==> config.mk <==
export PLATFORM = ihp-sg13g2
export DESIGN_NAME = gam_learning_sequencer
export DESIGN_NICKNAME = d
export VERILOG_FILES = /design/src/rtl/gam_learning_sequencer_pkg.sv /design/src/rtl/gam_pattern_store.sv /design/src/rtl/gam_learning_sequencer.sv
export SDC_FILE = /design/constraint.sdc
export NUM_CORES = 1
export LEC_CHECK = 0
export BUFFER_PORTS_ARGS = -buffer_cell sg13g2_buf_2
export CAP_MARGIN = 40
export CORE_UTILIZATION = 65
export DETAILED_ROUTE_END_ITERATION = 10
export MAX_ROUTING_LAYER = Metal4
export PLACE_DENSITY_LB_ADDON = 0.1
export SETUP_SLACK_MARGIN = 0.4
export SLEW_MARGIN = 40
export SYNTH_ARGS = -nofsm -noshare
export SYNTH_HDL_FRONTEND = slang
export SYNTH_HIERARCHICAL = 1
export SYNTH_SLANG_ARGS = --single-unit
==> constraint.sdc <==
create_clock -name clk -period 10.06 [get_ports clk]
set_input_delay 1.006 -clock clk [delete_from_list [all_inputs] [get_ports clk]]
set_output_delay 1.006 -clock clk [all_outputs]
set_load 0.01 [all_outputs]
==> src/rtl/gam_learning_sequencer_pkg.sv <==
// Shared types and sizes for the GAM learning sequencer and its pattern store.
package gam_learning_sequencer_pkg;

  localparam int unsigned CLASS_COUNT   = 4;
  localparam int unsigned NODE_COUNT    = 8;
  localparam int unsigned NODE_VECTOR_W = 32;
  localparam int unsigned CLASS_W       = $clog2(CLASS_COUNT);
  localparam int unsigned NODE_W        = $clog2(NODE_COUNT);
  localparam int unsigned CNT_W         = $clog2(NODE_COUNT + 1);

  typedef logic [NODE_VECTOR_W-1:0] node_vector_T;

  typedef enum logic {LEARNING = 1'b0, RECALL = 1'b1} LEARNING_RECALL_T;
  typedef enum logic {READY = 1'b0, WAIT = 1'b1} READY_WAIT_T;

  typedef enum logic [2:0] {IDLE, LOAD, PRESENT, BUSY, DONE, ERROR} SEQ_STATE_T;

  typedef logic [CLASS_COUNT-1:0][CNT_W-1:0] cnt_vec_t;

  typedef struct packed {
    logic [CLASS_W-1:0] cls;
    logic [NODE_W-1:0]  node;
  } seq_ptr_t;

  typedef struct packed {
    logic               found;
    logic [CLASS_W-1:0] cls;
  } class_sel_t;

  // Lowest non-empty class at index lo or above.
  function automatic class_sel_t find_class(input cnt_vec_t cnt, input int lo);
    class_sel_t sel;
    sel = '0;
    for (int k = 0; k < CLASS_COUNT; k++) begin
      if (!sel.found && k >= lo && cnt[k] != '0) begin
        sel.found = 1'b1;
        sel.cls   = CLASS_W'(k);
      end
    end
    return sel;
  endfunction

endpackage

==> src/rtl/gam_pattern_store.sv <==
// Append-only per-class pattern store with a registered read port.
module gam_pattern_store
  import gam_learning_sequencer_pkg::*;
(
  input  logic         clk,
  input  logic         rst_n,
  input  logic         clear_i,
  input  logic         wr_en_i,
  input  logic [CLASS_W-1:0] wr_class_i,
  input  node_vector_T wr_data_i,
  output logic         wr_full_o,
  output cnt_vec_t     cnt_o,
  input  logic         rd_en_i,
  input  seq_ptr_t     rd_ptr_i,
  output node_vector_T rd_data_o
);

  node_vector_T      store_q [CLASS_COUNT][NODE_COUNT];
  cnt_vec_t          cnt_q;
  node_vector_T      rd_data_q;
  logic [NODE_W-1:0] wr_idx;
  logic              wr_ok;

  assign wr_full_o = (cnt_q[wr_class_i] == CNT_W'(NODE_COUNT));
  assign wr_idx    = NODE_W'(cnt_q[wr_class_i]);
  assign wr_ok     = wr_en_i && !wr_full_o && !clear_i;
  assign cnt_o     = cnt_q;
  assign rd_data_o = rd_data_q;

  // Data array carries no reset; only slots below cnt are ever read.
  always_ff @(posedge clk) begin
    if (wr_ok) store_q[wr_class_i][wr_idx] <= wr_data_i;
  end

  always_ff @(posedge clk or negedge rst_n) begin
    if (!rst_n) begin
      cnt_q     <= '0;
      rd_data_q <= '0;
    end else begin
      if (clear_i)    cnt_q             <= '0;
      else if (wr_ok) cnt_q[wr_class_i] <= cnt_q[wr_class_i] + CNT_W'(1);
      if (rd_en_i)    rd_data_q         <= store_q[rd_ptr_i.cls][rd_ptr_i.node];
    end
  end

endmodule

==> src/rtl/gam_learning_sequencer.sv <==
// Walks the pattern store class by class, handing each vector to Memory_Layer
// under the ready_wait handshake, then switches the layer to recall.
module gam_learning_sequencer
  import gam_learning_sequencer_pkg::*;
#(
  parameter int unsigned TIMEOUT = 64
) (
  input  logic               clk,
  input  logic               reset,
  input  logic               clear,
  input  logic               wr_en,
  input  logic [CLASS_W-1:0] wr_class,
  input  node_vector_T       wr_data,
  output logic               wr_full,
  input  logic               start,
  input  READY_WAIT_T        ready_wait,
  output node_vector_T       x,
  output logic [31:0]        c,
  output logic               learning_done,
  output LEARNING_RECALL_T   learning_recall,
  output logic               busy,
  output logic               timeout_err
);

  localparam int unsigned TO_W = $clog2(TIMEOUT + 1);

  SEQ_STATE_T       state_q, state_d;
  seq_ptr_t         ptr_q, ptr_d;
  logic [TO_W-1:0]  to_q, to_d;
  logic [31:0]      c_q;
  logic             done_q, done_d;
  logic             busy_q, busy_d;
  logic             terr_q;
  LEARNING_RECALL_T recall_q;

  cnt_vec_t   cnt, cnt_eff;
  logic       wr_accept, more_nodes, timed_out;
  class_sel_t first_sel, next_sel, tail_sel;

  assign wr_accept = wr_en && !clear && !wr_full && (state_q == IDLE || state_q == DONE);

  gam_pattern_store u_store (
    .clk        (clk),
    .rst_n      (reset),
    .clear_i    (clear),
    .wr_en_i    (wr_accept),
    .wr_class_i (wr_class),
    .wr_data_i  (wr_data),
    .wr_full_o  (wr_full),
    .cnt_o      (cnt),
    .rd_en_i    (state_q == LOAD),
    .rd_ptr_i   (ptr_q),
    .rd_data_o  (x)
  );

  // Counts as they will be after this cycle's write, so a write alongside start joins the pass.
  always_comb begin
    for (int k = 0; k < CLASS_COUNT; k++)
      cnt_eff[k] = cnt[k] + CNT_W'(wr_accept && (wr_class == CLASS_W'(k)));
  end

  always_comb begin
    state_d    = state_q;
    ptr_d      = ptr_q;
    first_sel  = find_class(cnt_eff, 0);
    next_sel   = find_class(cnt_eff, int'(ptr_q.cls) + 1);
    more_nodes = (CNT_W'(ptr_q.node) + CNT_W'(1)) < cnt_eff[ptr_q.cls];
    timed_out  = (to_q == TO_W'(TIMEOUT - 1));
    case (state_q)
      IDLE, DONE: begin
        if (start && first_sel.found) begin
          state_d = LOAD;
          ptr_d   = '{cls: first_sel.cls, node: '0};
        end
      end
      LOAD: state_d = PRESENT;
      PRESENT: begin
        if (ready_wait == WAIT) state_d = BUSY;
        else if (timed_out)     state_d = ERROR;
      end
      BUSY: begin
        if (ready_wait == READY) begin
          if (more_nodes) begin
            state_d    = LOAD;
            ptr_d.node = ptr_q.node + NODE_W'(1);
          end else if (next_sel.found) begin
            state_d = LOAD;
            ptr_d   = '{cls: next_sel.cls, node: '0};
          end else begin
            state_d = DONE;
          end
        end else if (timed_out) begin
          state_d = ERROR;
        end
      end
      ERROR:   state_d = ERROR;
      default: state_d = IDLE;
    endcase
    if (clear) state_d = IDLE;

    if (state_d != state_q)                         to_d = '0;
    else if (state_q == PRESENT || state_q == BUSY) to_d = to_q + TO_W'(1);
    else                                            to_d = to_q;

    tail_sel = find_class(cnt_eff, int'(ptr_d.cls) + 1);
    busy_d   = state_d inside {LOAD, PRESENT, BUSY};
    done_d   = busy_d && !tail_sel.found &&
               ((CNT_W'(ptr_d.node) + CNT_W'(1)) == cnt_eff[ptr_d.cls]);
  end

  always_ff @(posedge clk or negedge reset) begin
    if (!reset) begin
      state_q  <= IDLE;
      ptr_q    <= '0;
      to_q     <= '0;
      c_q      <= '0;
      done_q   <= 1'b0;
      busy_q   <= 1'b0;
      terr_q   <= 1'b0;
      recall_q <= LEARNING;
    end else begin
      state_q  <= state_d;
      ptr_q    <= ptr_d;
      to_q     <= to_d;
      done_q   <= done_d;
      busy_q   <= busy_d;
      recall_q <= (state_d == DONE) ? RECALL : LEARNING;
      if (state_q == LOAD) c_q <= 32'(ptr_q.cls) + 32'd1;
      if (clear)                   terr_q <= 1'b0;
      else if (state_d == ERROR)   terr_q <= 1'b1;
    end
  end

  assign c               = c_q;
  assign learning_done   = done_q;
  assign learning_recall = recall_q;
  assign busy            = busy_q;
  assign timeout_err     = terr_q;

endmodule

After elaboration in Yosys (flattened, before gate mapping). Memories as Yosys holds them, arrays and structs flattened. Index checks and enable logic that the tools add are counted.

Register bits after elaboration: 99. Word-level logic and storage cells: 167. Output and inout port bits: 69. Memory bits (writable): 1024. Memories kept: 1. Input bits: 40.

Memories: u_store.store_q (words 4, bits a word 256, rd ports 1, clocked after memory_dff 0, write ports 1, line gam_pattern_store.sv:18) `node_vector_T store_q [CLASS_COUNT][NODE_COUNT];`.

$lt $le $gt $ge: 16. Add/sub/neg operators: 12. Equal/unequal tests: 17. Muxes and demuxes: 49. Reduce and logical (&&, ||, !) cells: 56. Bitwise operators: 2.

Operator list (count): 256-bit 2-to-1 mux (1); 32-bit binary-select mux with 3-bit select (1); 32-bit demux with 3-bit select (1); 32-bit 2-to-1 mux (3); 3-bit 2-to-1 mux (20); 16-bit 2-to-1 mux (2); 1-bit logical AND (31); 4-bit binary-select mux with 2-bit select (3); 4-bit by 1-bit adder with 4-bit output (4); 16-bit bitwise mux (1); 4-bit 2-to-1 mux (4); 4-bit nonzero test (4); 5-bit 2-to-1 mux (3); 3-bit case mux with 5 select lines (1); 7-bit 2-to-1 mux (2); 3-bit by 2-bit == test with 1-bit output (second input constant) (4); 3-bit == test (second input constant) (4); 1-bit by 3-bit >= comparator with 1-bit output (first input constant) (4); 2-bit by 3-bit >= comparator with 1-bit output (first input constant) (4); 1-bit logical NOT (12); 5-bit case mux with 2 select lines (1); 2-bit by 1-bit adder with 3-bit output (second input constant) (3); 2-bit by 3-bit less-than comparator with 1-bit output (second input constant) (3); 3-bit by 1-bit adder with 4-bit output (second input constant) (2); 24 further kinds (34).

Logic depth before layout (Yosys ltp). Gate-level depths: netlist of run 1.

Depth in word-level cells: 46. Depth in mapped cells: 20. Mapped depth without buffers: 16.

Cells and area by module. Netlist of run 1, hierarchy kept.

By module, submodules not included: gam_pattern_store (instances 1, cells an instance 3339, area each 90582.1 um^2, seq. area each 52516.0 um^2); gam_learning_sequencer (instances 1, cells an instance 334, area each 4300.0 um^2, seq. area each 1077.8 um^2).

Worst setup path after synthesis of run 1. OpenSTA, ideal clock, no wires.

Path type: input to register. Start: input port wr_class[1]. End: register done_q, in the netlist learning_done. Arrival: 3.828 ns. Library setup time: 0.138 ns. Path buffers: 4. Setup slack: 6.093 ns. Required time: 9.922 ns. Cell stages on the path: 20. Path through: buf_8 -> buf_8 -> mux4_1 -> nor2b_1 -> buf_2 -> and2_1 -> nor2_1 -> nand4_1 -> xnor2_1 -> a221oi_1 -> nand4_1 -> a22oi_1 -> a21o_2 -> a21oi_2 -> a221oi_1 -> buf_4 -> mux4_1 -> xor2_1 -> a21oi_1 -> a221oi_1.

Word-level cells in the longest chain between the ends: 46. Elaborated cells between the ends (all ways): 92. Classes of those cells: 6 x add/sub; 5 x order compare; 8 x eq/ne; 30 x mux; 43 x reduce/logical.

Ends and longest elaborated chain: from (decl) (line gam_learning_sequencer.sv:12) `input logic [CLASS_W-1:0] wr_class,`; 4-bit binary-select mux with 2-bit select * (line gam_pattern_store.sv:24) `assign wr_full_o = (cnt_q[wr_class_i] == CNT_W'(NODE_COUNT));`; 4-bit 2-to-1 mux *; 4-bit == test * (line gam_pattern_store.sv:24); net wr_full (line gam_learning_sequencer.sv:14) `output logic wr_full,`; 1-bit logical NOT * (line gam_learning_sequencer.sv:40) `assign wr_accept = wr_en && !clear && !wr_full && (state_q == IDLE || state_q == DONE);`; 1-bit logical AND * (2 in series) (line gam_learning_sequencer.sv:40); 1-bit logical AND (line gam_learning_sequencer.sv:59) `cnt_eff[k] = cnt[k] + CNT_W'(wr_accept && (wr_class == CLASS_W'(k)));`; 4-bit by 1-bit adder with 4-bit output (line gam_learning_sequencer.sv:59); [... 30 more ...]; 3-bit 2-to-1 mux (line gam_learning_sequencer_pkg.sv:35) `if (!sel.found && k >= lo && cnt[k] != '0) begin`; 1-bit logical NOT (line gam_learning_sequencer_pkg.sv:35); 1-bit logical AND (2 in series) (line gam_learning_sequencer_pkg.sv:35); 3-bit 2-to-1 mux (line gam_learning_sequencer_pkg.sv:35); 1-bit logical NOT (line gam_learning_sequencer.sv:107) `done_d = busy_d && !tail_sel.found &&`; 1-bit logical AND (line gam_learning_sequencer.sv:107); 1-bit logical AND * (line gam_learning_sequencer.sv:107); net done_d (line gam_learning_sequencer.sv:31) `logic done_q, done_d;`; to (signal assigned) (line gam_learning_sequencer.sv:125) `done_q <= done_d;`; to (decl) (line gam_learning_sequencer.sv:31).

The timed path passes the listed nets; every way through them passes the cells marked *. The select of a mux whose other input is x is not followed. A chain may end at the register's enable or synchronous reset.

Worst setup path in the final report of run 1.
Start: input port wr_class[1]. End: register done_q, in the netlist learning_done.

Word-level cells in the longest chain between the ends: 46. Elaborated cells between the ends (all ways): 92. Classes of those cells: 6 x add/sub; 5 x order compare; 8 x eq/ne; 30 x mux; 43 x reduce/logical.

Ends and longest elaborated chain (line): 4-bit binary-select mux with 2-bit select (gam_pattern_store.sv:24); 4-bit 2-to-1 mux; 4-bit == test (gam_pattern_store.sv:24); 1-bit logical NOT (gam_learning_sequencer.sv:40); 1-bit logical AND (2 in series) (gam_learning_sequencer.sv:40); 1-bit logical AND (gam_learning_sequencer.sv:59); 4-bit by 1-bit adder with 4-bit output (gam_learning_sequencer.sv:59); 4-bit nonzero test (gam_learning_sequencer_pkg.sv:35); [... 29 more ...]; 3-bit 2-to-1 mux (gam_learning_sequencer_pkg.sv:35); 1-bit logical NOT (gam_learning_sequencer_pkg.sv:35); 1-bit logical AND (2 in series) (gam_learning_sequencer_pkg.sv:35); 3-bit 2-to-1 mux (gam_learning_sequencer_pkg.sv:35); 1-bit logical NOT (gam_learning_sequencer.sv:107); 1-bit logical AND (gam_learning_sequencer.sv:107); 1-bit logical AND * (gam_learning_sequencer.sv:107); net done_d (gam_learning_sequencer.sv:31).

Marked as above.

==> flow_metrics.env, run 1 <==
export IMPL_maxCapViolations=0
export IMPL_worstPathMaxFanout=8
export IMPL_setup_slack_ns=5.24
export IMPL_grt_total_usage_pct=17.8
export IMPL_root_buffer="buf_16"
export IMPL_h_tree_depth=5
export IMPL_fin_util_pct=76.5
export IMPL_endpoint_kind="flip-flop"
export IMPL_start_kind="input pin"
export IMPL_drc=0
export IMPL_antenna_cells=0
export IMPL_postRouteAntennaNets=0
export IMPL_internal_power_mw=9.89
export IMPL_ys_seq_area_share_pct=56.5
export IMPL_fin_nets=5047
export IMPL_netlist_instances=3673
export IMPL_routed_wl_um=176000
export IMPL_synth_area_leaders="dfrbpq_1 56%, mux2_1 21%, mux4_1 9.6%, buf_8 1.6%, o21ai_1 1.4%"
export IMPL_post_route_period_util_pct=47.9
export IMPL_clock_latency_ns=0.41
export IMPL_grt_pass1_vias=33400
export IMPL_switching_share_pct=17.3
export IMPL_setup_tns_ns=0
export IMPL_cts_tree="built"
export IMPL_grt_pass1_wl_um=262000
export IMPL_cts_setup_buffers=0
export IMPL_p_seq_share_pct=53.7
export IMPL_gp_congestion=0.569
export IMPL_place_worst_setup_slack_ns=4.94
export IMPL_synth_area_um2=94900
export IMPL_antenna_found_initial=0
export IMPL_rrSetupSlack_ns=5.87
export IMPL_cts_buffer_depth=4
export IMPL_cts_inserted_buffers=186
export IMPL_rsz0062_at_grt="no"
export IMPL_violations="fanout limit"
export IMPL_cts_resized=0
export IMPL_stdcell_count=5015
export IMPL_irDropWorstVdd_uv=1540
export IMPL_drv_fanout=1
export IMPL_yosysTopAreaCell="dfrbpq_1"
export IMPL_p_clk_share_pct=34.7
export IMPL_fmax_mhz=208
export IMPL_rr_endpoint="learning_done"
export IMPL_power_mw=12.0
export IMPL_critPathArrivalTime_ns=5.07
export IMPL_ioPinCount=109
export IMPL_cts_sinks=1094
export IMPL_syn_to_final_growth_pct=16.3
export IMPL_dp_hpwl_um=129000
export IMPL_wl_per_cell_um=35.1
export IMPL_endpoint="learning_done"
export IMPL_path_class="input pin to flip-flop"
export IMPL_leakagePower_nw=2940
export IMPL_final_common_cell="dfrbpq_1"
export IMPL_grt_ovfl_total=0
export IMPL_via_count=31100
export IMPL_yosysTopAreaCellShare_pct=56.5
export IMPL_skew_ns=0.0120
export IMPL_coreArea_um2=144000
export IMPL_fp_row_count=100
export IMPL_first_iter_violations=1694
export IMPL_final_cell_mix="1094 x dfrbpq_1, 1074 x mux2_1, 1024 x tiehi"
export IMPL_port_buffers=79
export IMPL_ys_types=41
export IMPL_min_period_ns=4.82
export IMPL_postCtsHoldBufs=0
export IMPL_power_density_nw_per_um2=109
export IMPL_path_clk_slew_ns=0.02
export IMPL_fp_dieW_um=417
export IMPL_ys_warn_count=4
export IMPL_r2r_start="u_store/cnt_o[8]"
export IMPL_dpl_cell_count=4819
export IMPL_status="finished with violations"
export IMPL_hp_class="flip-flop to flip-flop"
export IMPL_start_util_pct=65.8
export IMPL_viasPerCell=6.21
export IMPL_ys_seq_elements=1094
export IMPL_relSlewSlack_pct=69.4
export IMPL_p_switching_mw=2.08
export IMPL_syn_area_per_cell_um2=25.8
export IMPL_cp_data_required_time_ns=10.32
export IMPL_tapCellCount=0
export IMPL_cp_startpoint="wr_class[1]"
export IMPL_dr_pass1_iters=5
export IMPL_grt_max_degree=17
export IMPL_power_frac_comb_pct=11.6
export IMPL_fp_dieH_um=417
export IMPL_ys_flop_type="dfrbpq_1"
export IMPL_die_area_um2=174000
export IMPL_worst_r2r_cell_count=16
export IMPL_finalHoldViolCount=0
export IMPL_slew_viol_final=0
export IMPL_worstMarginPinSlew_ns=0.766
export IMPL_post_route_cells_drive_above_1_share_pct=5.86
export IMPL_setup_viol=0
-- final cells by class --
cell class | instances | area, um^2
timing repair buffer | 520 | 3920
inverter | 24 | 142
clock inverter | 1 | 7.26
tie | 1053 | 7640
clock buffer | 195 | 8850
multi-input combinational | 2128 | 36200
fill | 5293 | 33900
sequential | 1094 | 53600
-- stage by stage --
step                      hold slack (ns)  instance area, um^2
after floorplan                     0.294               103000
after global placement              0.281               101000
after detailed placement            0.291               101000
after CTS                           0.305               110000
after global routing                0.318               110000
final                               0.302               110000
-- layer usage --
metal   GRT usage [%]  up-vias  part of all wire [%]  wire length, um
Metal5              -        -                     0                0
Metal1              -    15900                     -                -
Metal2           31.2    14600                    53            93000
Metal4          0.170        0                   2.4             4160
Metal3           21.1      621                    45            79100
-- power by group through the flow --
stage / clock, mW / sequential, mW / combinational [mW]
floorplan: 0 / 6.44 / 1.05
global placement: 0 / 6.47 / 1.36
detailed placement: 0 / 6.47 / 1.38
CTS: 4.16 / 6.43 / 1.39
global route: 4.31 / 6.45 / 1.50
finish: 4.16 / 6.43 / 1.39
-- sequential cells by signal (all words and copies together) (netlist names), 3 cells and up --
register / count
u_store/store_q: 1024
ptr_q: 5
to_q: 7
u_store/rd_data_o: 32
state_q: 3
c: 3
u_store/cnt_o: 16
-- how the worst min path moves through the flow --
stage / start / end / slack (ns) / cells after the start
2_1_floorplan: u_store/rd_data_o[2] / u_store/rd_data_o[2] / 0.29 / 2
3_3_place_gp: u_store/rd_data_o[2] / u_store/rd_data_o[2] / 0.28 / 2
3_5_place_dp: u_store/rd_data_o[28] / u_store/rd_data_o[28] / 0.29 / 2
4_1_cts: u_store/rd_data_o[28] / u_store/rd_data_o[28] / 0.31 / 2
5_1_grt: u_store/rd_data_o[28] / u_store/rd_data_o[28] / 0.32 / 2
6_report: u_store/rd_data_o[28] / u_store/rd_data_o[28] / 0.30 / 2
-- cells in the mapped netlist (all sizes together), types with 23 or more instances --
cell type,n
nor3,23
inv,24
nand2,105
buf,425
nor2,78
or2,105
o21ai,150
nand4,27
nand2b,76
a21oi,37
nor4,38
mux2,1074
dfrbpq,1094
nand3,69
mux4,239
-- critical path, cell delays in order --
cell and delay, ns:
buf_2 0.09, buf_1 0.22, mux4_1 0.33, nor2b_1 0.17, and2_1 0.16, nor2_1 0.17, nand4_1 0.34, xnor2_1 0.20
a221oi_1 0.26, nand4_1 0.33, a22oi_1 0.20, a21o_2 0.19, a21oi_2 0.06, a221oi_1 0.63, mux4_1 0.39, xor2_1 0.12
a21oi_1 0.06, a221oi_1 0.16
-- logic make-up after synthesis --
| group | after synthesis | share of synthesized area [%] |
|---|---|---|
| compound gates | 207 | 2.09 |
| mux | 1313 | 30.1 |
| flops | 1094 | 56.5 |
| buf+inv | 449 | 5.36 |
| xor+xnor | 35 | 0.535 |
| other cells | 2 | 0.0153 |
| simple gates | 573 | 5.38 |
Power figures use the tool's default switching activity.
==> inputs of run 2 (changes only) <==
--- a/config.mk
+++ b/config.mk
@@ -7,7 +7,7 @@
 export LEC_CHECK = 0
 export BUFFER_PORTS_ARGS = -buffer_cell sg13g2_buf_2
 export CAP_MARGIN = 40
-export CORE_UTILIZATION = 65
+export CORE_UTILIZATION = 61
 export DETAILED_ROUTE_END_ITERATION = 10
 export MAX_ROUTING_LAYER = Metal4
 export PLACE_DENSITY_LB_ADDON = 0.1
==> constraint.sdc (replaced) <==
create_clock -name clk -period 4.79 [get_ports clk]
set_input_delay 0.479 -clock clk [delete_from_list [all_inputs] [get_ports clk]]
set_output_delay 0.479 -clock clk [all_outputs]
set_load 0.01 [all_outputs]
==> flow_metrics.env, run 2 (synthesis results as in run 1) <==
export IMPL_status="finished with violations"
export IMPL_violations="fanout limit"
export IMPL_viasPerCell=6.18
export IMPL_irDropWorstVdd_uv=2810
export IMPL_grt_use_metal2_pct=29.6
export IMPL_grt_pass1_vias=33700
export IMPL_syn_to_final_growth_pct=16.7
export IMPL_leakagePower_nw=3480
export IMPL_final_common_cell="dfrbpq_1"
export IMPL_grt_total_usage_pct=17.2
export IMPL_tapCellCount=0
export IMPL_postRouteAntennaNets=0
export IMPL_start_kind="input pin"
export IMPL_worstMarginPinSlew_ns=1.16
export IMPL_drv_fanout=1
export IMPL_h_tree_depth=5
export IMPL_setup_viol=0
export IMPL_stdcell_count=5050
export IMPL_routed_wl_um=181000
export IMPL_final_cell_mix="1094 x dfrbpq_1, 1074 x mux2_1, 1024 x tiehi"
export IMPL_cp_data_required_time_ns=5.06
export IMPL_antenna_cells=0
export IMPL_path_class="input pin to flip-flop"
export IMPL_start_util_pct=61.8
export IMPL_die_area_um2=184000
export IMPL_fin_nets=5082
export IMPL_finalHoldViolCount=0
export IMPL_grt_busiest_layer="Metal2"
export IMPL_cts_resized=0
export IMPL_postCtsHoldBufs=0
export IMPL_first_iter_violations=1595
export IMPL_grt_use_metal3_pct=20.9
export IMPL_power_density_nw_per_um2=227
export IMPL_cts_buffer_depth=4
export IMPL_critPathArrivalTime_ns=4.29
export IMPL_post_route_period_util_pct=84.0
export IMPL_relSlewSlack_pct=53.7
export IMPL_root_buffer="buf_16"
export IMPL_gr_usage_metal4_pct=0.156
export IMPL_dpl_cell_count=4854
export IMPL_maxCapViolations=0
export IMPL_setup_tns_ns=0
export IMPL_cts_inserted_buffers=186
export IMPL_post_route_cells_drive_above_1_share_pct=6.75
export IMPL_clock_latency_ns=0.41
export IMPL_grt_pass1_wl_um=266000
export IMPL_hp_class="input pin to flip-flop"
export IMPL_cts_tree="built"
export IMPL_fp_dieH_um=429
export IMPL_dr_pass1_iters=5
export IMPL_largest_reg_flops=1024
export IMPL_via_count=31200
export IMPL_fp_dieW_um=429
export IMPL_cts_setup_buffers=0
export IMPL_slew_viol_final=0
export IMPL_fin_util_pct=72.2
export IMPL_worstPathMaxFanout=8
export IMPL_power_mw=25.2
export IMPL_fmax_mhz=248
export IMPL_grt_ovfl_total=0
export IMPL_coreArea_um2=153000
export IMPL_dp_hpwl_um=133000
export IMPL_grt_max_degree=17
export IMPL_fp_row_count=103
export IMPL_wl_per_cell_um=35.8
export IMPL_drc=0
export IMPL_min_period_ns=4.03
export IMPL_endpoint_kind="flip-flop"
export IMPL_rsz0062_at_grt="no"
export IMPL_port_buffers=79
export IMPL_path_clk_slew_ns=0.03
export IMPL_gp_congestion=0.582
export IMPL_regMostFlops="u_store/store_q"
export IMPL_cts_sinks=1094
export IMPL_ioPinCount=109
export IMPL_skew_ns=0.0143
export IMPL_antenna_found_initial=0
-- run 2: area by class of cell --
type                       instances  area, um^2
fill                            6032       42700
tie                             1053        7640
clock buffer                     195        8850
timing repair buffer             555        4300
inverter                          24         142
sequential                      1094       53600
clock inverter                     1        7.26
multi-input combinational       2128       36200
-- run 2: path summary, 6_finish.rpt --
kind                                            from              endpoint  slack [ns]  cells past startpoint
worst min-delay path                           clear           timeout_err        0.24                      2
worst max-delay path                     wr_class[1]         learning_done        0.76                     18
worst max register to register      u_store/cnt_o[8]         learning_done        0.87                     16
min in group asynchronous                      reset     u_store/cnt_o[15]        0.39                      1
max in group asynchronous                      reset  u_store/rd_data_o[7]        3.60                      3
worst min register to register  u_store/rd_data_o[2]  u_store/rd_data_o[2]        0.30                      2
-- run 2: per-layer routing --
layer | part of all wire, % | wire, um
Metal5 | 0 | 0
Metal4 | 2.0 | 3680
Metal3 | 46 | 83400
Metal2 | 52 | 93600
-- run 2: where the power goes --
group	internal, mW	switching, mW	total [mW]
clock network	5.92	2.84	8.76
logic	1.60	1.33	2.93
registers	13.3	0.232	13.5
-- run 2: worst max-delay path, stage by stage --
cell	delay, ns
buf_2	0.08
buf_1	0.21
mux4_1	0.30
nor2b_1	0.16
and2_1	0.16
nor2_1	0.16
nand4_1	0.32
xnor2_1	0.20
a221oi_1	0.24
nand4_1	0.32
a22oi_1	0.21
a21o_2	0.20
a22oi_1	0.10
nor2_1	0.45
mux4_1	0.36
xor2_1	0.10
nand4_1	0.15
a221oi_1	0.11
-- run 2: through the flow --
| step | hold WS [ns] | cell area, um^2 | setup slack, ns |
|---|---|---|---|
| 6_report | 0.237 | 111000 | 0.764 |
| 5_1_grt | 0.172 | 111000 | 0.511 |
| 4_1_cts | 0.160 | 111000 | 0.904 |
| 3_5_place_dp | 0.294 | 102000 | 0.423 |
| 3_3_place_gp | 0.283 | 102000 | 0.481 |
| 2_1_floorplan | 0.294 | 103000 | 1.35 |
==> inputs of run 3 (changes only) <==
--- a/config.mk
+++ b/config.mk
@@ -7,7 +7,7 @@
 export LEC_CHECK = 0
 export BUFFER_PORTS_ARGS = -buffer_cell sg13g2_buf_2
 export CAP_MARGIN = 40
-export CORE_UTILIZATION = 61
+export CORE_UTILIZATION = 56
 export DETAILED_ROUTE_END_ITERATION = 10
 export MAX_ROUTING_LAYER = Metal4
 export PLACE_DENSITY_LB_ADDON = 0.1
==> constraint.sdc (replaced) <==
create_clock -name clk -period 3.43 [get_ports clk]
set_input_delay 0.343 -clock clk [delete_from_list [all_inputs] [get_ports clk]]
set_output_delay 0.343 -clock clk [all_outputs]
set_load 0.01 [all_outputs]
==> flow_metrics.env, run 3 (synthesis results as in run 1) <==
export IMPL_ioPinCount=109
export IMPL_die_area_um2=199000
export IMPL_gp_congestion=0.585
export IMPL_viasPerCell=6.08
export IMPL_slew_viol_final=0
export IMPL_final_cell_mix="1086 x dfrbpq_1, 1074 x mux2_1, 1024 x tiehi"
export IMPL_r2r_start="u_store/cnt_o[3]"
export IMPL_cp_startpoint="u_store/cnt_o[3]"
export IMPL_root_buffer="buf_16"
export IMPL_dr_pass1_iters=5
export IMPL_worstMarginPinSlew_ns=0.917
export IMPL_power_density_nw_per_um2=316
export IMPL_stdcell_count=5134
export IMPL_finalHoldViolCount=0
export IMPL_drv_fanout=1
export IMPL_fp_dieH_um=447
export IMPL_skew_ns=0.0132
export IMPL_setup_slack_ns=0.381
export IMPL_min_delay_start="wr_data[7]"
export IMPL_hp_class="input pin to flip-flop"
export IMPL_fp_row_count=108
export IMPL_regMostFlops="u_store/store_q"
export IMPL_final_common_cell="dfrbpq_1"
export IMPL_coreArea_um2=168000
export IMPL_worstPathMaxFanout=6
export IMPL_wl_per_cell_um=35.9
export IMPL_fin_util_pct=66.5
export IMPL_fp_dieW_um=447
export IMPL_grt_total_usage_pct=16.1
export IMPL_start_kind="flip-flop"
export IMPL_cts_buffer_depth=4
export IMPL_post_route_cells_drive_above_1_share_pct=8.24
export IMPL_grt_pass1_vias=34000
export IMPL_clock_latency_ns=0.41
export IMPL_status="finished with violations"
export IMPL_postCtsHoldBufs=0
export IMPL_maxCapViolations=0
export IMPL_first_iter_violations=1613
export IMPL_grt_ovfl_total=0
export IMPL_leakagePower_nw=4320
export IMPL_critPathArrivalTime_ns=3.30
export IMPL_tapCellCount=0
export IMPL_antenna_cells=0
export IMPL_antenna_found_initial=0
export IMPL_port_buffers=79
export IMPL_path_class="flip-flop to flip-flop"
export IMPL_violations="fanout limit"
export IMPL_n_fill_cell=7287
export IMPL_dpl_cell_count=4906
export IMPL_min_period_ns=3.05
export IMPL_post_route_period_util_pct=88.9
export IMPL_rsz0062_at_grt="yes"
export IMPL_grt_max_degree=17
export IMPL_cts_tree="built"
export IMPL_drc=0
export IMPL_postRouteAntennaNets=0
export IMPL_endpoint_kind="flip-flop"
export IMPL_relSlewSlack_pct=63.4
export IMPL_largest_reg_flops=1024
export IMPL_start_util_pct=56.5
export IMPL_setup_tns_ns=0
export IMPL_cts_sinks=1094
export IMPL_h_tree_depth=5
export IMPL_routed_wl_um=184000
export IMPL_grt_pass1_wl_um=270000
export IMPL_path_clk_slew_ns=0.02
export IMPL_cp_data_required_time_ns=3.68
export IMPL_cts_inserted_buffers=186
export IMPL_fmax_mhz=328
export IMPL_dp_hpwl_um=136000
export IMPL_via_count=31200
export IMPL_fin_nets=5166
export IMPL_irDropWorstVdd_uv=8340
export IMPL_place_worst_setup_slack_ns=-0.117
export IMPL_setup_viol=0
export IMPL_syn_to_final_growth_pct=17.7
==> run 3: cell types whose count changed in the layout (fill, tap and decap cells not counted), moves of 8 or more <==
| cell | before | now |
|---|---|---|
| dfrbpq_2 | 0 | 8 |
| buf_1 | 429 | 450 |
| dfrbpq_1 | 1094 | 1086 |
| buf_2 | 120 | 162 |
| buf_4 | 5 | 25 |
==> run 3: power breakdown <==
part	switching (mW)	total (mW)	internal (mW)
clock	3.99	12.3	8.27
combinational	1.90	4.16	2.27
sequential	0.314	18.8	18.5
==> run 3: path summary, 6_finish.rpt <==
kind / slack (ns) / to / depth (start not counted)
max reg2reg: 0.38 / learning_done / 17
min: 0.14 / u_store/store_q[0][103] / 2
min in group asynchronous: 0.20 / u_store/rd_data_o[0] / 1
max: 0.38 / learning_done / 17
min reg2reg: 0.30 / u_store/rd_data_o[2] / 2
max in group asynchronous: 2.41 / u_store/cnt_o[3] / 4
==> run 3: critical path, stage by stage (launching register included) <==
cell	delay [ns]
dfrbpq_2	0.20
mux4_1	0.20
nor2b_2	0.10
and2_2	0.12
nand2b_2	0.14
nor4_2	0.20
xor2_1	0.15
a221oi_1	0.26
nand4_1	0.17
a22oi_1	0.16
a21o_2	0.18
a21oi_2	0.07
a221oi_1	0.17
buf_2	0.14
mux4_1	0.25
xor2_1	0.13
a21oi_1	0.07
a221oi_1	0.18
==> run 3: per-stage QoR <==
stage / hold slack, ns / instance area, um^2 / power (mW)
2_1_floorplan: 0.294 / 103000 / 22.0
3_3_place_gp: 0.285 / 102000 / 23.1
3_5_place_dp: 0.292 / 102000 / 23.1
4_1_cts: 0.0620 / 111000 / 35.3
5_1_grt: 0.0581 / 112000 / 36.2
6_report: 0.137 / 112000 / 35.3
==> run 3: repair_timing <==
item	4_1_cts	5_1_grt
setup endpoints to repair	8	8
pin swaps	8	18
gates resized for setup	3	17
setup buffers	6	26
hold endpoints to repair	0	0
==> run 3: per-layer routing <==
metal / vias to the layer above / routed length, um / GRT usage [%]
Metal1: 16200 / - / -
Metal2: 14700 / 97800 / 28.0
Metal3: 374 / 83800 / 19.3
Metal4: 0 / 2880 / 0.128
Metal5: - / 0 / -
==> run 3: final cells by class <==
type | instances | area (um^2) | area share (%)
Sequential cell | 1094 | 53600 | 48.0
Multi-Input combinational cell | 2128 | 36300 | 32.5
Clock buffer | 195 | 8850 | 7.92
Tie cell | 1053 | 7640 | 6.85
Timing Repair Buffer | 639 | 5150 | 4.61
Inverter | 24 | 142 | 0.127
Clock inverter | 1 | 7.26 | 0.00650
